--- config.mk ---
export PLATFORM = ihp-sg13g2
export DESIGN_NAME = apb_gpio_port
export DESIGN_NICKNAME = d
export VERILOG_FILES = /design/src/rtl/apb_gpio_port.sv
export SDC_FILE = /design/constraint.sdc
export NUM_CORES = 1
export LEC_CHECK = 0
export BUFFER_PORTS_ARGS = -buffer_cell sg13g2_buf_2
export CORE_AREA = 22 22 139 142
export DETAILED_ROUTE_END_ITERATION = 6
export DIE_AREA = 0 0 161 164
export GPL_TIMING_DRIVEN = 0
export PLACE_DENSITY = 0.72
export SYNTH_ARGS = -nofsm -noshare
export SYNTH_HDL_FRONTEND = slang
export SYNTH_SLANG_ARGS = --single-unit
--- constraint.sdc ---
create_clock -name PCLK -period 2.95 [get_ports PCLK]
set_clock_uncertainty 0.1 [all_clocks]
set_input_delay 0.295 -clock PCLK [delete_from_list [all_inputs] [get_ports PCLK]]
set_output_delay 0.295 -clock PCLK [all_outputs]
set_load 0.01 [all_outputs]
--- src/rtl/apb_gpio_port.sv ---
// apb_gpio_port: APB-mapped GPIO port with output/enable registers,
// synchronised inputs, per-bit rise/fall edge events and a level IRQ.
//
// Build option: define GPIO_GLITCH_FILTER_EN to insert a per-bit glitch
// filter after the synchroniser. An input bit must then hold a new value for
// 4 consecutive cycles before it is accepted. Without the macro the
// synchroniser output is used directly and no filter logic is built.
//
// Register map (5-bit byte address, bits above WIDTH read 0):
//   0x00 IN       RO   filtered input
//   0x01 OUT      RW
//   0x02 OUT_SET  WO   OUT |= wdata, reads 0
//   0x03 OUT_CLR  WO   OUT &= ~wdata, reads 0
//   0x04 OE       RW   1 = drive
//   0x05 RISE_EN  RW
//   0x06 FALL_EN  RW
//   0x07 EVENT    R/W1C, a new edge wins over a simultaneous clear
//   0x08 IRQ_EN   RW
//   0x09..0x1F    read 0, writes ignored

module apb_gpio_port #(
  parameter int WIDTH       = 8,
  parameter int SYNC_STAGES = 2
) (
  input  logic             PCLK,
  input  logic             PRESET,
  input  logic             PSEL,
  input  logic [4:0]       PADDR,
  input  logic             PENABLE,
  input  logic             PWRITE,
  input  logic [7:0]       PWDATA,
  output logic [7:0]       PRDATA,
  output logic             PREADY,
  input  logic [WIDTH-1:0] GPIO_IN,
  output logic [WIDTH-1:0] GPIO_OUT,
  output logic [WIDTH-1:0] GPIO_OE,
  output logic             IRQ
);

  localparam logic [4:0] ADDR_IN      = 5'h00;
  localparam logic [4:0] ADDR_OUT     = 5'h01;
  localparam logic [4:0] ADDR_OUT_SET = 5'h02;
  localparam logic [4:0] ADDR_OUT_CLR = 5'h03;
  localparam logic [4:0] ADDR_OE      = 5'h04;
  localparam logic [4:0] ADDR_RISE_EN = 5'h05;
  localparam logic [4:0] ADDR_FALL_EN = 5'h06;
  localparam logic [4:0] ADDR_EVENT   = 5'h07;
  localparam logic [4:0] ADDR_IRQ_EN  = 5'h08;

`ifdef GPIO_GLITCH_FILTER_EN
  localparam int FILT_DELAY = 4;
`else
  localparam int FILT_DELAY = 0;
`endif

  // Cycles after reset release until "filtered" carries real pad data.
  localparam int         VALID_LAT = SYNC_STAGES + FILT_DELAY;
  localparam logic [3:0] VCNT_MAX  = 4'(VALID_LAT);

  logic [WIDTH-1:0] sync_q [SYNC_STAGES];
  logic [WIDTH-1:0] synced;
  logic [WIDTH-1:0] filtered;
  logic [WIDTH-1:0] prev_q;
  logic [3:0]       vcnt_q;
  logic             filtered_valid;
  logic             primed_q;

  logic [WIDTH-1:0] out_q;
  logic [WIDTH-1:0] oe_q;
  logic [WIDTH-1:0] rise_en_q;
  logic [WIDTH-1:0] fall_en_q;
  logic [WIDTH-1:0] event_q;
  logic [WIDTH-1:0] irq_en_q;

  logic             wr_en;
  logic [WIDTH-1:0] wdata;
  logic [WIDTH-1:0] evt_set;
  logic [WIDTH-1:0] evt_clr;
  logic [WIDTH-1:0] rd_val;
  logic             unused_pwdata;

  assign wr_en  = PSEL & PENABLE & PWRITE;
  assign wdata  = PWDATA[WIDTH-1:0];
  assign PREADY = 1'b1;

  // Upper write-data bits are meaningless when WIDTH < 8.
  assign unused_pwdata = ^PWDATA;

  // Metastability chain on the asynchronous pad inputs.
  always_ff @(posedge PCLK) begin
    if (PRESET) begin
      for (int s = 0; s < SYNC_STAGES; s++) sync_q[s] <= '0;
    end else begin
      sync_q[0] <= GPIO_IN;
      for (int s = 1; s < SYNC_STAGES; s++) sync_q[s] <= sync_q[s-1];
    end
  end

  assign synced = sync_q[SYNC_STAGES-1];

`ifdef GPIO_GLITCH_FILTER_EN
  logic [WIDTH-1:0] filt_q;
  logic [1:0]       filt_cnt_q [WIDTH];

  // Accept a new input level only after 4 consecutive disagreeing samples.
  always_ff @(posedge PCLK) begin
    if (PRESET) begin
      filt_q <= '0;
      for (int i = 0; i < WIDTH; i++) filt_cnt_q[i] <= 2'd0;
    end else begin
      for (int i = 0; i < WIDTH; i++) begin
        if (synced[i] == filt_q[i]) begin
          filt_cnt_q[i] <= 2'd0;
        end else if (filt_cnt_q[i] == 2'd3) begin
          filt_q[i]     <= synced[i];
          filt_cnt_q[i] <= 2'd0;
        end else begin
          filt_cnt_q[i] <= filt_cnt_q[i] + 2'd1;
        end
      end
    end
  end

  assign filtered = filt_q;
`else
  assign filtered = synced;
`endif

  // Counts reset-release cycles until the input pipeline has flushed.
  always_ff @(posedge PCLK) begin
    if (PRESET) begin
      vcnt_q <= 4'd0;
    end else if (!filtered_valid) begin
      vcnt_q <= vcnt_q + 4'd1;
    end
  end

  assign filtered_valid = (vcnt_q == VCNT_MAX);

  // primed rises one cycle after filtered becomes valid, so prev is also
  // valid before any edge is compared; pre-reset history never leaks through.
  always_ff @(posedge PCLK) begin
    if (PRESET) begin
      primed_q <= 1'b0;
    end else if (filtered_valid) begin
      primed_q <= 1'b1;
    end
  end

  // Previous filtered value for edge comparison.
  always_ff @(posedge PCLK) begin
    if (PRESET) begin
      prev_q <= '0;
    end else begin
      prev_q <= filtered;
    end
  end

  assign evt_set = primed_q ? ((filtered & ~prev_q & rise_en_q) |
                               (~filtered & prev_q & fall_en_q)) : '0;
  assign evt_clr = (wr_en && (PADDR == ADDR_EVENT)) ? wdata : '0;

  // Configuration and output register writes; reset wins over a write.
  always_ff @(posedge PCLK) begin
    if (PRESET) begin
      out_q     <= '0;
      oe_q      <= '0;
      rise_en_q <= '0;
      fall_en_q <= '0;
      irq_en_q  <= '0;
    end else if (wr_en) begin
      case (PADDR)
        ADDR_OUT:     out_q     <= wdata;
        ADDR_OUT_SET: out_q     <= out_q | wdata;
        ADDR_OUT_CLR: out_q     <= out_q & ~wdata;
        ADDR_OE:      oe_q      <= wdata;
        ADDR_RISE_EN: rise_en_q <= wdata;
        ADDR_FALL_EN: fall_en_q <= wdata;
        ADDR_IRQ_EN:  irq_en_q  <= wdata;
        default: ;
      endcase
    end
  end

  // Sticky edge events: clear first, then set, so a new edge survives a W1C.
  always_ff @(posedge PCLK) begin
    if (PRESET) begin
      event_q <= '0;
    end else begin
      event_q <= (event_q & ~evt_clr) | evt_set;
    end
  end

  // Combinational read mux, decoded from PADDR alone.
  always_comb begin
    rd_val = '0;
    case (PADDR)
      ADDR_IN:      rd_val = filtered;
      ADDR_OUT:     rd_val = out_q;
      ADDR_OE:      rd_val = oe_q;
      ADDR_RISE_EN: rd_val = rise_en_q;
      ADDR_FALL_EN: rd_val = fall_en_q;
      ADDR_EVENT:   rd_val = event_q;
      ADDR_IRQ_EN:  rd_val = irq_en_q;
      default:      rd_val = '0;
    endcase
    PRDATA = 8'h00;
    PRDATA[WIDTH-1:0] = rd_val;
  end

  assign GPIO_OUT = out_q;
  assign GPIO_OE  = oe_q;
  assign IRQ      = |(event_q & irq_en_q);

endmodule

--- ihp-sg13g2_excerpts/config.mk ---
# Excerpt of ihp-sg13g2/config.mk
# A value set with ?= is a default, which the design's own settings replace.
export DONT_USE_CELLS += \
sg13g2_lgcp_1 \
sg13g2_sighold \
sg13g2_slgcp_1 \
sg13g2_dfrbp_2
export MIN_ROUTING_LAYER    ?= Metal2
export MAX_ROUTING_LAYER    ?= Metal5
--- ihp-sg13g2_excerpts/tech.lef ---
# Excerpt of ihp-sg13g2/lef/sg13g2_tech.lef
LAYER Metal1
  TYPE ROUTING ;
  DIRECTION HORIZONTAL ;
  PITCH 0.42 ;
  WIDTH 0.16 ;
END Metal1
LAYER Metal2
  TYPE ROUTING ;
  DIRECTION VERTICAL ;
  PITCH 0.48 ;
  WIDTH 0.20 ;
END Metal2
LAYER Metal3
  TYPE ROUTING ;
  DIRECTION HORIZONTAL ;
  PITCH 0.42 ;
  WIDTH 0.20 ;
END Metal3
LAYER Metal4
  TYPE ROUTING ;
  DIRECTION VERTICAL ;
  PITCH 0.48 ;
  WIDTH 0.20 ;
END Metal4
LAYER Metal5
  TYPE ROUTING ;
  DIRECTION HORIZONTAL ;
  PITCH 0.42 ;
  WIDTH 0.20 ;
END Metal5
# Excerpt of ihp-sg13g2/lef/sg13g2_stdcell.lef
SITE CoreSite
  CLASS CORE ;
  SIZE 0.48 BY 3.78 ;
END CoreSite
--- ihp-sg13g2_excerpts/setRC.tcl ---
# Excerpt of ihp-sg13g2/setRC.tcl
# kohm/um and pF/um, for estimates until the routed wires are extracted.
set_layer_rc -layer Metal2 -resistance 2.53519E-03 -capacitance 1.69121E-04
set_layer_rc -layer Metal3 -resistance 1.54329E-03 -capacitance 1.82832E-04
set_layer_rc -layer Metal4 -resistance 6.31424E-04 -capacitance 1.66454E-04
set_layer_rc -layer Metal5 -resistance 6.84051E-04 -capacitance 8.57431E-05
set_wire_rc -signal -resistance 2.07259E-03 -capacitance 1.73072E-04
set_wire_rc -clock -resistance 2.48603E-03 -capacitance 1.44812E-04
--- ihp-sg13g2_excerpts/cells.lib ---
/* Excerpt of the cell library that the flow read, with its values unchanged. Cells: for some kinds
   of gate, the type with the most total area after synthesis of run 1. It also covers part of the
   worst setup path after layout of run 1. Some of that path's arcs have their delay table, with
   only the index points near the path's slews and loads. Of an arc's conditions, only those that
   set its delay on the path are kept. Everything else is left out. */
/* ihp-sg13g2/lib/sg13g2_stdcell_typ_1p20V_25C.lib */
library (sg13g2_stdcell_typ_1p20V_25C) {
  delay_model : table_lookup;
  capacitive_load_unit (1,pf);
  leakage_power_unit : "1pW";
  time_unit : "1ns";
  voltage_unit : "1V";
  nom_temperature : 25;
  nom_voltage : 1.2;
  operating_conditions (sg13g2_stdcell_typ_1p20V_25C) {
    process : 1;
    temperature : 25;
    voltage : 1.2;
  }
  lu_table_template (TIMING_DELAY_7x7ds1) {
    variable_1 : input_net_transition;
    variable_2 : total_output_net_capacitance;
  }
  cell (sg13g2_a22oi_1) {
    area : 10.8486;
    cell_leakage_power : 138.865;
    pin (Y) {
      direction : "output";
      function : "!((A1*A2)+(B1*B2))";
      timing () {
        related_pin : "A2";
        timing_sense : negative_unate;
        timing_type : combinational;
        when : "(A1 * B1)";
        cell_fall (TIMING_DELAY_7x7ds1) {
          index_1 ("0.3294, 0.6408, 1.263, 2.5074");
          index_2 ("0.001, 0.0234, 0.039");
          values ( \
            "0.128457, 0.267354, 0.341973", \
            "0.169431, 0.35269, 0.443231", \
            "0.22376, 0.479604, 0.596449", \
            "0.296955, 0.653392, 0.818748" \
          );
        }
      }
    }
    pin (A1) {
      direction : "input";
      capacitance : 0.00310361;
    }
    pin (A2) {
      direction : "input";
      capacitance : 0.00309569;
    }
    pin (B1) {
      direction : "input";
      capacitance : 0.00303787;
    }
    pin (B2) {
      direction : "input";
      capacitance : 0.00301539;
    }
  }
  cell (sg13g2_buf_1) {
    area : 7.2576;
    pin (X) {
      direction : "output";
      function : "A";
      timing () {
        related_pin : "A";
        timing_sense : positive_unate;
        timing_type : combinational;
        cell_fall (TIMING_DELAY_7x7ds1) {
          index_1 ("0.0186, 0.0966, 0.174");
          index_2 ("0.039, 0.0648");
          values ( \
            "0.142774, 0.200168", \
            "0.177085, 0.234525", \
            "0.198522, 0.256115" \
          );
        }
      }
    }
    pin (A) {
      direction : "input";
      capacitance : 0.00226339;
    }
  }
  cell (sg13g2_buf_2) {
    area : 9.072;
    pin (X) {
      direction : "output";
      function : "A";
      timing () {
        related_pin : "A";
        timing_sense : positive_unate;
        timing_type : combinational;
        cell_fall (TIMING_DELAY_7x7ds1) {
          index_1 ("0.0186, 0.0966, 0.174");
          index_2 ("0.001, 0.0468, 0.078");
          values ( \
            "0.0610477, 0.122568, 0.157706", \
            "0.0973287, 0.160149, 0.195372", \
            "0.121182, 0.185907, 0.221283" \
          );
        }
      }
    }
    pin (A) {
      direction : "input";
      capacitance : 0.00261926;
    }
  }
  cell (sg13g2_buf_4) {
    area : 14.5152;
    pin (X) {
      direction : "output";
      function : "A";
      timing () {
        related_pin : "A";
        timing_sense : positive_unate;
        timing_type : combinational;
        cell_fall (TIMING_DELAY_7x7ds1) {
          index_1 ("0.0186, 0.0966");
          index_2 ("0.001, 0.0936");
          values ( \
            "0.0624446, 0.126646", \
            "0.0998451, 0.165055" \
          );
        }
      }
    }
    pin (A) {
      direction : "input";
      capacitance : 0.00370215;
    }
  }
  cell (sg13g2_dfrbpq_1) {
    area : 48.9888;
    cell_leakage_power : 510.516;
    pin (Q) {
      direction : "output";
      function : "IQ";
    }
    pin (CLK) {
      direction : "input";
      capacitance : 0.00276968;
    }
    pin (D) {
      direction : "input";
      capacitance : 0.00141962;
    }
    pin (RESET_B) {
      direction : "input";
      capacitance : 0.00508666;
    }
    ff (IQ,IQN) {
      clear : "RESET_B'";
      clocked_on : "CLK";
      next_state : "D";
    }
  }
  cell (sg13g2_mux2_1) {
    area : 18.144;
    cell_leakage_power : 246.339;
    pin (X) {
      direction : "output";
      function : "(!S*A0)+(S*A1)";
    }
    pin (A0) {
      direction : "input";
      capacitance : 0.00278055;
    }
    pin (A1) {
      direction : "input";
      capacitance : 0.00288461;
    }
    pin (S) {
      direction : "input";
      capacitance : 0.00505031;
    }
  }
  cell (sg13g2_nand2_1) {
    area : 7.2576;
    cell_leakage_power : 81.2456;
    pin (Y) {
      direction : "output";
      function : "!(A*B)";
    }
    pin (A) {
      direction : "input";
      capacitance : 0.00288593;
    }
    pin (B) {
      direction : "input";
      capacitance : 0.00297812;
    }
  }
  cell (sg13g2_nand4_1) {
    area : 10.8864;
    pin (Y) {
      direction : "output";
      function : "!(A*B*C*D)";
      timing () {
        related_pin : "D";
        timing_sense : negative_unate;
        timing_type : combinational;
        cell_rise (TIMING_DELAY_7x7ds1) {
          index_1 ("0.0966, 0.174");
          index_2 ("0.001, 0.0234");
          values ( \
            "0.0675785, 0.143957", \
            "0.0875561, 0.180406" \
          );
        }
      }
    }
    pin (A) {
      direction : "input";
      capacitance : 0.00287103;
    }
    pin (B) {
      direction : "input";
      capacitance : 0.00301034;
    }
    pin (C) {
      direction : "input";
      capacitance : 0.00302907;
    }
    pin (D) {
      direction : "input";
      capacitance : 0.00299934;
    }
  }
  cell (sg13g2_nor2b_1) {
    area : 9.072;
    cell_leakage_power : 130.258;
    pin (Y) {
      direction : "output";
      function : "!(A+!B_N)";
    }
    pin (A) {
      direction : "input";
      capacitance : 0.00292348;
    }
    pin (B_N) {
      direction : "input";
      capacitance : 0.00226593;
    }
  }
  cell (sg13g2_nor3_1) {
    area : 9.072;
    pin (Y) {
      direction : "output";
      function : "!(A+B+C)";
      timing () {
        related_pin : "C";
        timing_sense : negative_unate;
        timing_type : combinational;
        cell_rise (TIMING_DELAY_7x7ds1) {
          index_1 ("0.0966, 0.174");
          index_2 ("0.039, 0.0648");
          values ( \
            "0.42247, 0.648649", \
            "0.452484, 0.678887" \
          );
        }
      }
    }
    pin (A) {
      direction : "input";
      capacitance : 0.00301098;
    }
    pin (B) {
      direction : "input";
      capacitance : 0.00302226;
    }
    pin (C) {
      direction : "input";
      capacitance : 0.00289876;
    }
  }
  cell (sg13g2_or2_1) {
    area : 9.072;
    pin (X) {
      direction : "output";
      function : "(A+B)";
      timing () {
        related_pin : "A";
        timing_sense : positive_unate;
        timing_type : combinational;
        cell_fall (TIMING_DELAY_7x7ds1) {
          index_1 ("0.0186, 0.0966");
          index_2 ("0.001, 0.0234");
          values ( \
            "0.0927283, 0.157376", \
            "0.122088, 0.187558" \
          );
        }
      }
    }
    pin (A) {
      direction : "input";
      capacitance : 0.00246875;
    }
    pin (B) {
      direction : "input";
      capacitance : 0.00229712;
    }
  }
}
**Yosys cells after proc, flatten, opt, wreduce, memory -nomap -nowiden**

Memories as Yosys holds them, arrays and structs flattened.
Cells that the tools add are included.

- Flip-flop bits (word level): 61
- Bits in latches: 0
- Bits in writable memories: 16
- ROM bits: 0
- Input bits: 26
- Output and inout bits: 26
- Word-level logic and storage cells: 56
- Memories: 1

Memory list:

| name | depth | bits a word | read ports | clocked after memory_dff | write ports | RTL line | source |
|---|---|---|---|---|---|---|---|
| sync_q | 2 | 8 | 2 | 0 | 2 | 60 | `logic [WIDTH-1:0] sync_q [SYNC_STAGES];` |

- Add/subtract/negate cells: 1
- Multiply operators: 0
- Div/mod/pow operators: 0
- Magnitude comparators: 0
- Eq/ne operators: 9
- Shift operators: 0
- Mux-type cells: 9
- Bitwise operators: 18
- Reduce and logical (&&, ||, !) cells: 9

Operator list:

| kind | number |
|---|---|
| $and A8 B8 Y8 | 7 |
| $pmux W8 S7 | 1 |
| $mux W8 | 4 |
| $not A8 Y8 | 4 |
| $or A8 B8 Y8 | 3 |
| $pmux W8 S3 | 1 |
| $eq A5 B3 Y1 const B | 4 |
| $eq A5 B2 Y1 const B | 2 |
| $reduce_and A2 Y1 | 5 |
| $reduce_or A8 Y1 | 1 |
| $eq A5 B1 Y1 const B | 1 |
| $eq A5 B4 Y1 const B | 1 |
| $logic_not A5 Y1 | 1 |
| $add A4 B1 Y4 const B | 1 |
| $eq A4 B2 Y1 const B | 1 |
| $mux W1 | 3 |
| $reduce_bool A3 Y1 | 1 |
| $and A1 B1 Y1 | 2 |
| $or A1 B1 Y1 | 2 |
| $logic_and A1 B1 Y1 | 1 |

**Logic depth before layout (Yosys ltp)**

Gate-level depths: netlist of run 1.

- Word-level depth: 7
- Mapped depth: 7
- Mapped depth without buffers: 4

**Least setup slack after synthesis of run 1**

Ideal clock, no wire load.

- Path kind: input to output
- From: input port PADDR[2]
- To: output port PRDATA[0]
- Data arrival time: 1,098 ps
- Required time: 2,555 ps
- Slack: 1,457 ps
- Cell stages on the path: 6
- Buffers on the path: 2
- Path through: or2_1 > buf_4 > buf_2 > nor3_1 > a22oi_1 > nand4_1

- Longest elaborated chain between the ends: 2
- Elaborated cells between the ends (all ways): 8
- Classes of those cells: 6 x eq/ne; 1 x mux; 1 x reduce/logical

RTL lines:

| item | RTL line | source |
|---|---|---|
| from (decl) | 28 | `input logic [4:0] PADDR,` |
| $eq A5 B4 Y1, or another cell as far along | 197 | `case (PADDR)` |
| $pmux W8 S7 (*) | 197 |  |
| to (decl) | 32 | `output logic [7:0] PRDATA,` |

Every way passes the cells marked *; elsewhere a longest branch is shown, timed or not.

**Worst setup path after layout of run 1**

Same ends and word-level chain as after synthesis.

**Use of the excerpt's cells after synthesis of run 1**

Instances and area:

| library cell | number | area of all instances (um2) |
|---|---|---|
| dfrbpq_1 | 77 | 3,772.1 |
| mux2_1 | 24 | 435.5 |
| nor2b_1 | 48 | 435.5 |
| a22oi_1 | 28 | 303.8 |
| nand2_1 | 41 | 297.6 |
| nor3_1 | 15 | 136.1 |
| buf_1 | 16 | 116.1 |
| nand4_1 | 9 | 98.0 |
| buf_2 | 4 | 36.3 |
| buf_4 | 2 | 29.0 |
| or2_1 | 2 | 18.1 |
| types not in the excerpt (14) | 102 | 994.3 |
| all cells | 368 | 6,672.3 |

**Worst setup path after layout of run 1, arc by arc**

With extracted wires. A load is pins plus wire; the timer also models wire resistance, so a delay can differ from the table's value at that load.

- Path kind: input to output
- Input arrival: 0.2950 ns

Arcs:

| library cell | arc | edges | wire delay to the input (ns) | input transition (ns) | load (pF) | arc delay (ns) |
|---|---|---|---|---|---|---|
| buf_2 | A->X | fall->fall | 0.0000 | 0.0001 | 0.0109 | 0.0656 |
| or2_1 | A->X | fall->fall | 0.0000 | 0.0285 | 0.0041 | 0.1053 |
| buf_4 | A->X | fall->fall | 0.0000 | 0.0304 | 0.0310 | 0.0887 |
| buf_2 | A->X | fall->fall | 0.0006 | 0.0374 | 0.0196 | 0.0948 |
| buf_1 | A->X | fall->fall | 0.0001 | 0.0422 | 0.0535 | 0.1848 |
| nor3_1 | C->Y | fall->rise | 0.0007 | 0.1696 | 0.0629 | 0.6594 |
| a22oi_1 | A2->Y | rise->fall | 0.0010 | 0.7945 | 0.0066 | 0.2330 |
| nand4_1 | D->Y | fall->rise | 0.0001 | 0.1546 | 0.0105 | 0.1200 |
| buf_2 | A->X | rise->rise | 0.0002 | 0.0875 | 0.0128 | 0.1074 |

- Data arrival time: 1.9569 ns
- Required time: 2.5550 ns
- Slack: 0.5981 ns

==> impl_metrics.csv, run 1 <==
group,metric,value,unit
route,drc,0,
synthesis,syn-cell-area,6673,µm²
synthesis,synth_cell_types,25,
synthesis,synth_compound_area_share,11.21,%
synthesis,yosysSeqAreaShare,56.53,%
floorplan,dieWidth,161,µm
synthesis,yosys.area.top_type,"dfrbpq_1",
clocking,root_buffer,"buf_4",
clocking,cts_buffers,17,
sta,fin_setup_tns,0,ns
sta,slew_headroom,68.31,%
sta,fin_crit,2.352,ns
power,power.total,2.244,mW
sta,drv_fanout,1,
power,peakVddDrop,4620,µV
synthesis,ys.flop_type,"dfrbpq_1",
route,via_per_inst,5.899,
floorplan,die_area,26400,µm²
sta,rsz0062_at_grt,"no",
sta,tightest_slew,0.7945,ns
floorplan,die_y,164,µm
critical_path,critical-path-max-stage-delay,0.66,ns
critical_path,endpoint_kind,"output port",
route,detail-route-antenna-nets,0,
floorplan,design.core.area,13670,µm²
synthesis,synth-seq-cells,77,
sta,fin_crit_sh,79.73,%
global_routing,grt_pass1_wl,22470,µm
route,vias,3144,
clocking,cts_resized,0,
place,dp_hpwl,11240,µm
global_routing,grt_pass1_vias,3047,
global_routing,grt_max_degree,17,
finish,final_util,60.68,%
critical_path,startpoint_type,"input port",
route,first_pass_iters,4,
floorplan,rows,31,
finish,drive_above_1_share,14.26,%
synthesis,synth_comb_area_leader,"simple AND/OR/NAND/NOR gates",
critical_path,path_class,"input port to output port",
min_path,min_path_type,"input port to flip-flop",
place,port_buffers,48,
sta,maxSlewViolCount,0,
clocking,ctsLongestPathBuffers,2,
critical_path,cpMostUsedCell,"buf_2",
critical_path,critPathSlowestCell,"nor3_1",
status,status,"finished with violations",
synthesis,synth_xor_area_share,0.6526,%
finish,diodes,0,
synthesis,muxShareOfSynthArea,6.526,%
clocking,clk_pin_slew,0.03,ns
clocking,clk_latency,0.34,ns
clocking,h-tree-depth,4,
status,violations,"fanout limit",
floorplan,start_util,48.83,%
synthesis,synth_area_per_cell,18.13,µm²
synthesis,synth_top_area_share,56.53,%
place,routabilityCongestion,0.4897,
global_routing,overflow,0,
synthesis,synthSimpleGateAreaFrac,21.35,%
critical_path,path_cells,"buf_2, or2_1, buf_4, buf_2, buf_1, nor3_1, a22oi_1, nand4_1, buf_2",
clocking,postCtsSetupBuffers,0,
route,drt_iter0_drc,226,
critical_path,cp_max_fo,8,
floorplan,taps,0,
power,p_leak,375.7,nW
floorplan,io_pins,52,
synthesis,synthCells,368,
route,wl_per_cell,27.98,µm
critical_path,worstPathRequired,2.56,ns
sta,setup-violations-final,0,
global_routing,grtUsageTotal,7.890,%
clocking,cts.sinks,77,
critical_path,worstPathArrival,1.96,ns
power,power_density,270.5,nW/µm²
sta,fmax,0.4252,GHz
route,wirelength,14910,µm
global_routing,antenna_found_initial,0,
job,drv_cap,0,
clocking,cts_tree,"built",
finish,nFillCells,726,
synthesis,yosys-top-cells-area,"dfrbpq_1 57%, mux2_1 6.5%, nor2b_1 6.5%",
finish,areaGrowthSynthToFinish,24.28,%
finish,fin_nets,558,
synthesis,synth_warnings,1,
sta,hold_violations,0,
-- state kept, by name, summed over array words and instances, names as in the netlist --
signal	flops
fall_en_q	8
GPIO_OE	8
GPIO_OUT	8
event_q	8
rise_en_q	8
prev_q	8
sync_q	16
vcnt_q	4
primed_q	1
irq_en_q	8
-- cell families (layout without fill, tap and decap cells) --
group	count (synthesis)	after routing
AND/OR/NAND/NOR	153	153
AO/OA/AOI/OAI	77	77
flip-flops	77	77
buffers and inverters	33	121
multiplexers	24	24
XOR/XNOR	3	3
other	1	78
-- layout by cell type (no fill, tap or decap) --
cell	count
tiehi	78
dfrbpq_1	77
buf_2	52
nor2b_1	48
nand2_1	41
a22oi_1	28
buf_1	28
a21oi_1	25
o21ai_1	24
mux2_1	24
buf_8	16
nor3_1	15
inv_1	14
nand3_1	10
nand3b_1	9
nand4_1	9
dlygate4sd3_1	8
nor2_1	7
nor4_2	4
nand2b_1	3
buf_4	3
or3_1	3
or2_1	2
xor2_1	2
xnor2_1	1
or4_1	1
nor3_2	1
-- cell type report --
class,instances,area [µm²],area share [%]
Clock inverter,3,16.33,0.1969
Timing Repair Buffer,68,653.2,7.876
Sequential cell,77,3772,45.48
Inverter,11,59.88,0.7219
Multi-Input combinational cell,257,2653,31.98
Buffer,22,181.4,2.188
Tie cell,78,566.1,6.826
Clock buffer,17,391.9,4.725
-- worst max-delay path: cells and delay by family --
family          cells  cell delay [ns]
simple gates        3             0.89
compound gates      1             0.23
buf+inv             5             0.54
-- cells in the mapped netlist, types with 7 or more instances --
cell type  count
a21oi_1       25
a22oi_1       28
buf_1         16
dfrbpq_1      77
inv_1         11
mux2_1        24
nand2_1       41
nand3_1       10
nand3b_1       9
nand4_1        9
nor2_1         7
nor2b_1       48
nor3_1        15
o21ai_1       24
-- per-stage QoR --
| stage | setup WS [ns] | cell area [µm²] | std cells | hold slack (ns) |
|---|---|---|---|---|
| after global placement | 0.8040 | 7668 | 493 | 0.1480 |
| after floorplan | 1.457 | 7232 | 445 | 0.1464 |
| after detailed placement | 0.6432 | 7755 | 505 | 0.1501 |
| after CTS | 0.6097 | 8294 | 533 | 0.07850 |
| final | 0.5981 | 8294 | 533 | 0.09203 |
| after global routing | 0.4759 | 8294 | 533 | 0.08889 |
-- layer usage --
metal | up-vias | routed length, µm | track usage [%]
Metal3 | 68 | 6398 | 11.92
Metal1 | 1610 | - | -
Metal2 | 1466 | 8087 | 20.69
Metal4 | 0 | 427 | 0.1238
Metal5 | - | 0 | 0
-- report_power, final --
| group | internal, mW | switching [mW] |
|---|---|---|
| Clock | 0.412 | 0.279 |
| Sequential | 1.44 | 0.0102 |
| Combinational | 0.0400 | 0.0630 |
-- worst paths after layout --
check,startpoint,end,slack [ns],cells past startpoint
setup / recovery,PADDR[2],PRDATA[0],0.60,9
hold / removal,PWDATA[7],rise_en_q[7]$_SDFFE_PP0P_,0.09,3
setup reg to reg,sync_q[0][9]$_SDFF_PP0_,event_q[1]$_SDFF_PP0_,2.15,4
hold reg to reg,sync_q[0][6]$_SDFF_PP0_,sync_q[0][14]$_SDFF_PP0_,0.16,1
-- timing repair --
action | CTS | global route
hold buffers | 8 | 0
endpoints found under the hold margin | 8 | 0
setup endpoints to repair | 0 | 0
No activity file was read; power rests on OpenSTA's default activity.
==> inputs of run 2 (changes only) <==
==> constraint.sdc (replaced) <==
create_clock -name PCLK -period 2.3 [get_ports PCLK]
set_clock_uncertainty 0.1 [all_clocks]
set_input_delay 0.23 -clock PCLK [delete_from_list [all_inputs] [get_ports PCLK]]
set_output_delay 0.23 -clock PCLK [all_outputs]
set_load 0.01 [all_outputs]
==> impl_metrics.csv, run 2 (synthesis results as in run 1) <==
group,metric,value,unit
global_routing,grt_pass1_vias,3047,
status,violations,"fanout limit",
route,wl_metal2,7661,µm
global_routing,overflow,0,
floorplan,taps,0,
sta,fin_crit_sh,91.79,%
clocking,cts.sinks,77,
critical_path,r2r-start,"primed_q$_SDFFE_PP0P_",
global_routing,antenna_found_initial,0,
route,wl_per_cell,27.88,µm
min_path,hp-start,"PWDATA[7]",
sta,hold_violations,0,
finish,nFillCells,724,
finish,layout_common_cells,"78 x tiehi, 77 x dfrbpq_1, 52 x buf_2, 48 x nor2b_1, 41 x nand2_1",
route,top_layer,"Metal5",
sta,worst_slack,0.1888,ns
floorplan,die_y,164,µm
status,status,"finished with violations",
place,port_buffers,48,
clocking,clk_latency,0.34,ns
sta,tightest_slew,0.7003,ns
critical_path,startpoint_type,"input port",
power,power_density,346.4,nW/µm²
critical_path,endpoint_kind,"output port",
route,via_per_inst,5.897,
clocking,clk_pin_slew,0.04,ns
critical_path,path_cells,"buf_2, nand2b_1, buf_2, buf_1, nor3_1, a22oi_1, nand4_1, buf_2",
finish,areaGrowthSynthToFinish,24.39,%
job,drv_cap,0,
sta,fin_crit,2.111,ns
finish,diodes,0,
finish,fin_nets,558,
route,detail-route-antenna-nets,0,
place,pre_cts_ws,0.1232,ns
place,routabilityCongestion,0.4897,
sta,drv_fanout,1,
clocking,h-tree-depth,4,
global_routing,grt_max_degree,17,
floorplan,die_area,26400,µm²
finish,final_common_cell,"tiehi",
route,wirelength,14860,µm
critical_path,worstPathRequired,1.97,ns
critical_path,worstSetupStartpoint,"PADDR[3]",
global_routing,grt_pass1_wl,22470,µm
critical_path,critical-path-max-stage-delay,0.59,ns
floorplan,dieWidth,161,µm
route,first_pass_iters,4,
clocking,ctsLongestPathBuffers,2,
clocking,cts_buffers,17,
route,drc,0,
clocking,root_buffer,"buf_4",
floorplan,rows,31,
sta,fin_setup_tns,0,ns
critical_path,cp_max_fo,8,
sta,fmax,0.4737,GHz
floorplan,io_pins,52,
floorplan,start_util,48.83,%
critical_path,cpMostUsedCell,"buf_2",
power,peakVddDrop,5853,µV
route,dr_wl_metal4,813,µm
sta,maxSlewViolCount,0,
global_routing,grtUsageTotal,7.890,%
finish,top_register,"sync_q",
route,vias,3143,
route,drt_iter0_drc,246,
sta,setup-violations-final,0,
finish,largest_register_ffs,16,
clocking,cts_tree,"built",
power,power.total,2.875,mW
route,metal3_length,6362,µm
critical_path,critPathSlowestCell,"nor3_1",
place,dp_hpwl,11240,µm
power,p_leak,375.8,nW
sta,slew_headroom,72.07,%
finish,drive_above_1_share,14.45,%
floorplan,design.core.area,13670,µm²
critical_path,worstPathArrival,1.78,ns
clocking,postCtsSetupBuffers,0,
min_path,min_path_type,"input port to flip-flop",
critical_path,path_class,"input port to output port",
sta,rsz0062_at_grt,"no",
-- run 2: changes by cell type in the layout (fill, tap and decap cells not counted) --
cell    before  now
nor3_2       1    2
nor3_1      15   14
-- run 2: final cells by class --
cell class                 count  area [µm²]  share of cell area (%)
sequential                    77        3772                   45.44
multi-input combinational    257        2660                   32.04
timing repair buffer          68       653.2                   7.869
tie                           78       566.1                   6.820
clock buffer                  17       391.9                   4.721
buffer                        22       181.4                   2.186
inverter                      11       59.88                  0.7213
clock inverter                 3       16.33                  0.1967
-- run 2: repair_timing --
action | CTS | global route
endpoints found under the setup margin | 0 | 1
gates resized for setup | 0 | 1
endpoints found under the hold margin | 8 | 0
hold buffers | 8 | 0
-- run 2: power by group --
part	switching, mW	internal, mW	total, mW
Clock	0.356	0.528	0.885
Combinational	0.0801	0.0514	0.132
Sequential	0.0130	1.85	1.86
Total	0.449	2.43	2.88
-- run 2: worst paths after layout --
check / slack (ns) / endpoint / cells past startpoint
hold / removal: 0.03 / rise_en_q[7]$_SDFFE_PP0P_ / 3
hold reg to reg: 0.16 / sync_q[0][14]$_SDFF_PP0_ / 1
setup / recovery: 0.19 / PRDATA[2] / 8
setup reg to reg: 1.49 / event_q[1]$_SDFF_PP0_ / 4
-- run 2: metal layers --
metal	track usage, %	vias up
Metal5	0	-
Metal4	0.1238	4
Metal3	11.92	102
Metal2	20.69	1428
Metal1	-	1609
-- run 2: critical path: cells and delay by family --
kind            cells  cell delay [ns]
buf+inv             4             0.50
simple gates        3             0.84
compound gates      1             0.21
-- run 2: stage by stage --
step                      std cells  cell area, µm²  utilization [%]  hold slack, ns
after global routing            533            8301            60.73         0.02389
after detailed placement        505            7755            56.74          0.1501
final                           533            8301            60.73         0.03110
after global placement          493            7668            56.10          0.1480
after floorplan                 445            7232                -          0.1464
after CTS                       533            8294            60.68         0.01350
==> inputs of run 3 (changes only) <==
--- a/config.mk
+++ b/config.mk
@@ -6,11 +6,11 @@
 export NUM_CORES = 1
 export LEC_CHECK = 0
 export BUFFER_PORTS_ARGS = -buffer_cell sg13g2_buf_2
-export CORE_AREA = 22 22 139 142
+export CORE_AREA = 22 22 138 141
 export DETAILED_ROUTE_END_ITERATION = 6
-export DIE_AREA = 0 0 161 164
+export DIE_AREA = 0 0 160 163
 export GPL_TIMING_DRIVEN = 0
-export PLACE_DENSITY = 0.72
+export PLACE_DENSITY = 0.73
 export SYNTH_ARGS = -nofsm -noshare
 export SYNTH_HDL_FRONTEND = slang
 export SYNTH_SLANG_ARGS = --single-unit
==> constraint.sdc (replaced) <==
create_clock -name PCLK -period 2.5 [get_ports PCLK]
set_clock_uncertainty 0.1 [all_clocks]
set_input_delay 0.25 -clock PCLK [delete_from_list [all_inputs] [get_ports PCLK]]
set_output_delay 0.25 -clock PCLK [all_outputs]
set_load 0.01 [all_outputs]
==> impl_metrics.csv, run 3 (synthesis results as in run 1) <==
group,metric,value,unit
power,power_density,319.1,nW/µm²
sta,maxSlewViolCount,0,
floorplan,die_y,163,µm
sta,drv_fanout,1,
power,peakVddDrop,9169,µV
critical_path,endpoint_kind,"output port",
route,vias,3117,
status,status,"finished with violations",
critical_path,path_class,"input port to output port",
route,top_layer,"Metal4",
finish,drive_above_1_share,14.26,%
clocking,clk_pin_slew,0.04,ns
min_path,min_path_type,"input port to flip-flop",
place,routabilityCongestion,0.5133,
place,pre_cts_ws,0.3726,ns
floorplan,dieWidth,160,µm
critical_path,worstPathArrival,1.78,ns
finish,fin_nets,558,
floorplan,design.core.area,13560,µm²
global_routing,grt_max_degree,17,
floorplan,start_util,49.23,%
route,detail-route-antenna-nets,0,
floorplan,die_area,26080,µm²
critical_path,worstPathRequired,2.15,ns
global_routing,grt_pass1_wl,22260,µm
critical_path,cp_max_fo,8,
global_routing,grt_pass1_vias,3130,
floorplan,io_pins,52,
sta,fin_setup_tns,0,ns
job,drv_cap,0,
finish,multiInputGateArea,2653,µm²
finish,seq_area,3772,µm²
sta,slew_headroom,71.04,%
sta,fin_crit_sh,85.19,%
clocking,ctsLongestPathBuffers,2,
critical_path,startpoint_type,"input port",
clocking,h-tree-depth,4,
clocking,root_buffer,"buf_4",
finish,diodes,0,
power,p_leak,369.0,nW
sta,worst_slack,0.3703,ns
route,drt_iter0_drc,211,
sta,rsz0062_at_grt,"no",
place,dp_hpwl,11130,µm
route,metal3_length,6002,µm
sta,fin_crit,2.130,ns
sta,fmax,0.4695,GHz
clocking,clk_latency,0.33,ns
route,wirelength,14430,µm
route,first_pass_iters,4,
sta,hold_violations,0,
finish,top_register,"sync_q",
sta,setup-violations-final,0,
finish,largest_register_ffs,16,
route,via_per_inst,5.848,
route,wl_per_cell,27.08,µm
clocking,cts_tree,"built",
finish,areaGrowthSynthToFinish,24.28,%
global_routing,overflow,0,
finish,layout_common_cells,"78 x tiehi, 77 x dfrbpq_1, 52 x buf_2, 48 x nor2b_1, 41 x nand2_1",
place,port_buffers,48,
floorplan,taps,0,
route,drc,0,
clocking,cts.sinks,77,
route,wl_metal2,7870,µm
clocking,cts_buffers,17,
global_routing,antenna_found_initial,0,
finish,final_common_cell,"tiehi",
sta,tightest_slew,0.7262,ns
floorplan,rows,31,
route,dr_wl_metal4,559,µm
status,violations,"fanout limit",
finish,nFillCells,714,
global_routing,grtUsageTotal,7.790,%
==> run 3: cell count changes in the layout (fill, tap and decap cells not counted) <==
| cell | before | now |
|---|---|---|
| nor3_1 | 14 | 15 |
| nor3_2 | 2 | 1 |
==> run 3: worst paths after layout <==
path	start	to	slack, ns	cells past startpoint
worst max-delay path	PADDR[2]	PRDATA[6]	0.37	9
worst min register to register	sync_q[0][7]$_SDFF_PP0_	sync_q[0][15]$_SDFF_PP0_	0.16	1
worst max register to register	primed_q$_SDFFE_PP0P_	event_q[4]$_SDFF_PP0_	1.67	4
worst min-delay path	PWDATA[7]	rise_en_q[7]$_SDFFE_PP0P_	0.05	3
==> run 3: routing by layer <==
layer,global-route usage (%),vias up
Metal1,-,1605
Metal2,20.34,1410
Metal3,11.78,102
Metal4,0.1780,0
Metal5,0,-
==> run 3: where the power goes <==
part,total [mW],internal (mW),switching [mW]
combinational,0.122,0.0473,0.0745
clock,0.814,0.486,0.328
sequential,1.71,1.70,0.0122
total,2.65,2.23,0.415
==> run 3: cell type report <==
| type | instances | share of cell area [%] |
|---|---|---|
| Sequential cell | 77 | 45.48 |
| Multi-Input combinational cell | 257 | 31.98 |
| Timing Repair Buffer | 68 | 7.876 |
| Tie cell | 78 | 6.826 |
| Clock buffer | 17 | 4.725 |
| Buffer | 22 | 2.188 |
| Inverter | 11 | 0.7219 |
| Clock inverter | 3 | 0.1969 |
==> run 3: critical path, stage by stage <==
cell and delay (ns):
buf_2 0.07, or2_1 0.11, buf_4 0.09, buf_2 0.09, buf_1 0.15, nor3_1 0.56, a22oi_1 0.26, nand4_1 0.11
buf_2 0.10
==> run 3: what timing repair did <==
action                    CTS  global route
gates resized for setup     0             0
setup buffers               0             0
hold endpoints to repair    8             0
hold buffers                8             0
==> run 3: metrics by stage <==
stage | area (µm²) | power, mW | hold WS (ns) | std cells | util [%]
floorplan | 7232 | 1.789 | 0.1464 | 445 | -
global placement | 7668 | 1.828 | 0.1488 | 493 | 56.57
detailed placement | 7755 | 1.839 | 0.1487 | 505 | 57.21
CTS | 8294 | 2.653 | 0.03252 | 533 | 61.18
global route | 8294 | 2.717 | 0.04957 | 533 | 61.18
finish | 8294 | 2.646 | 0.05260 | 533 | 61.18
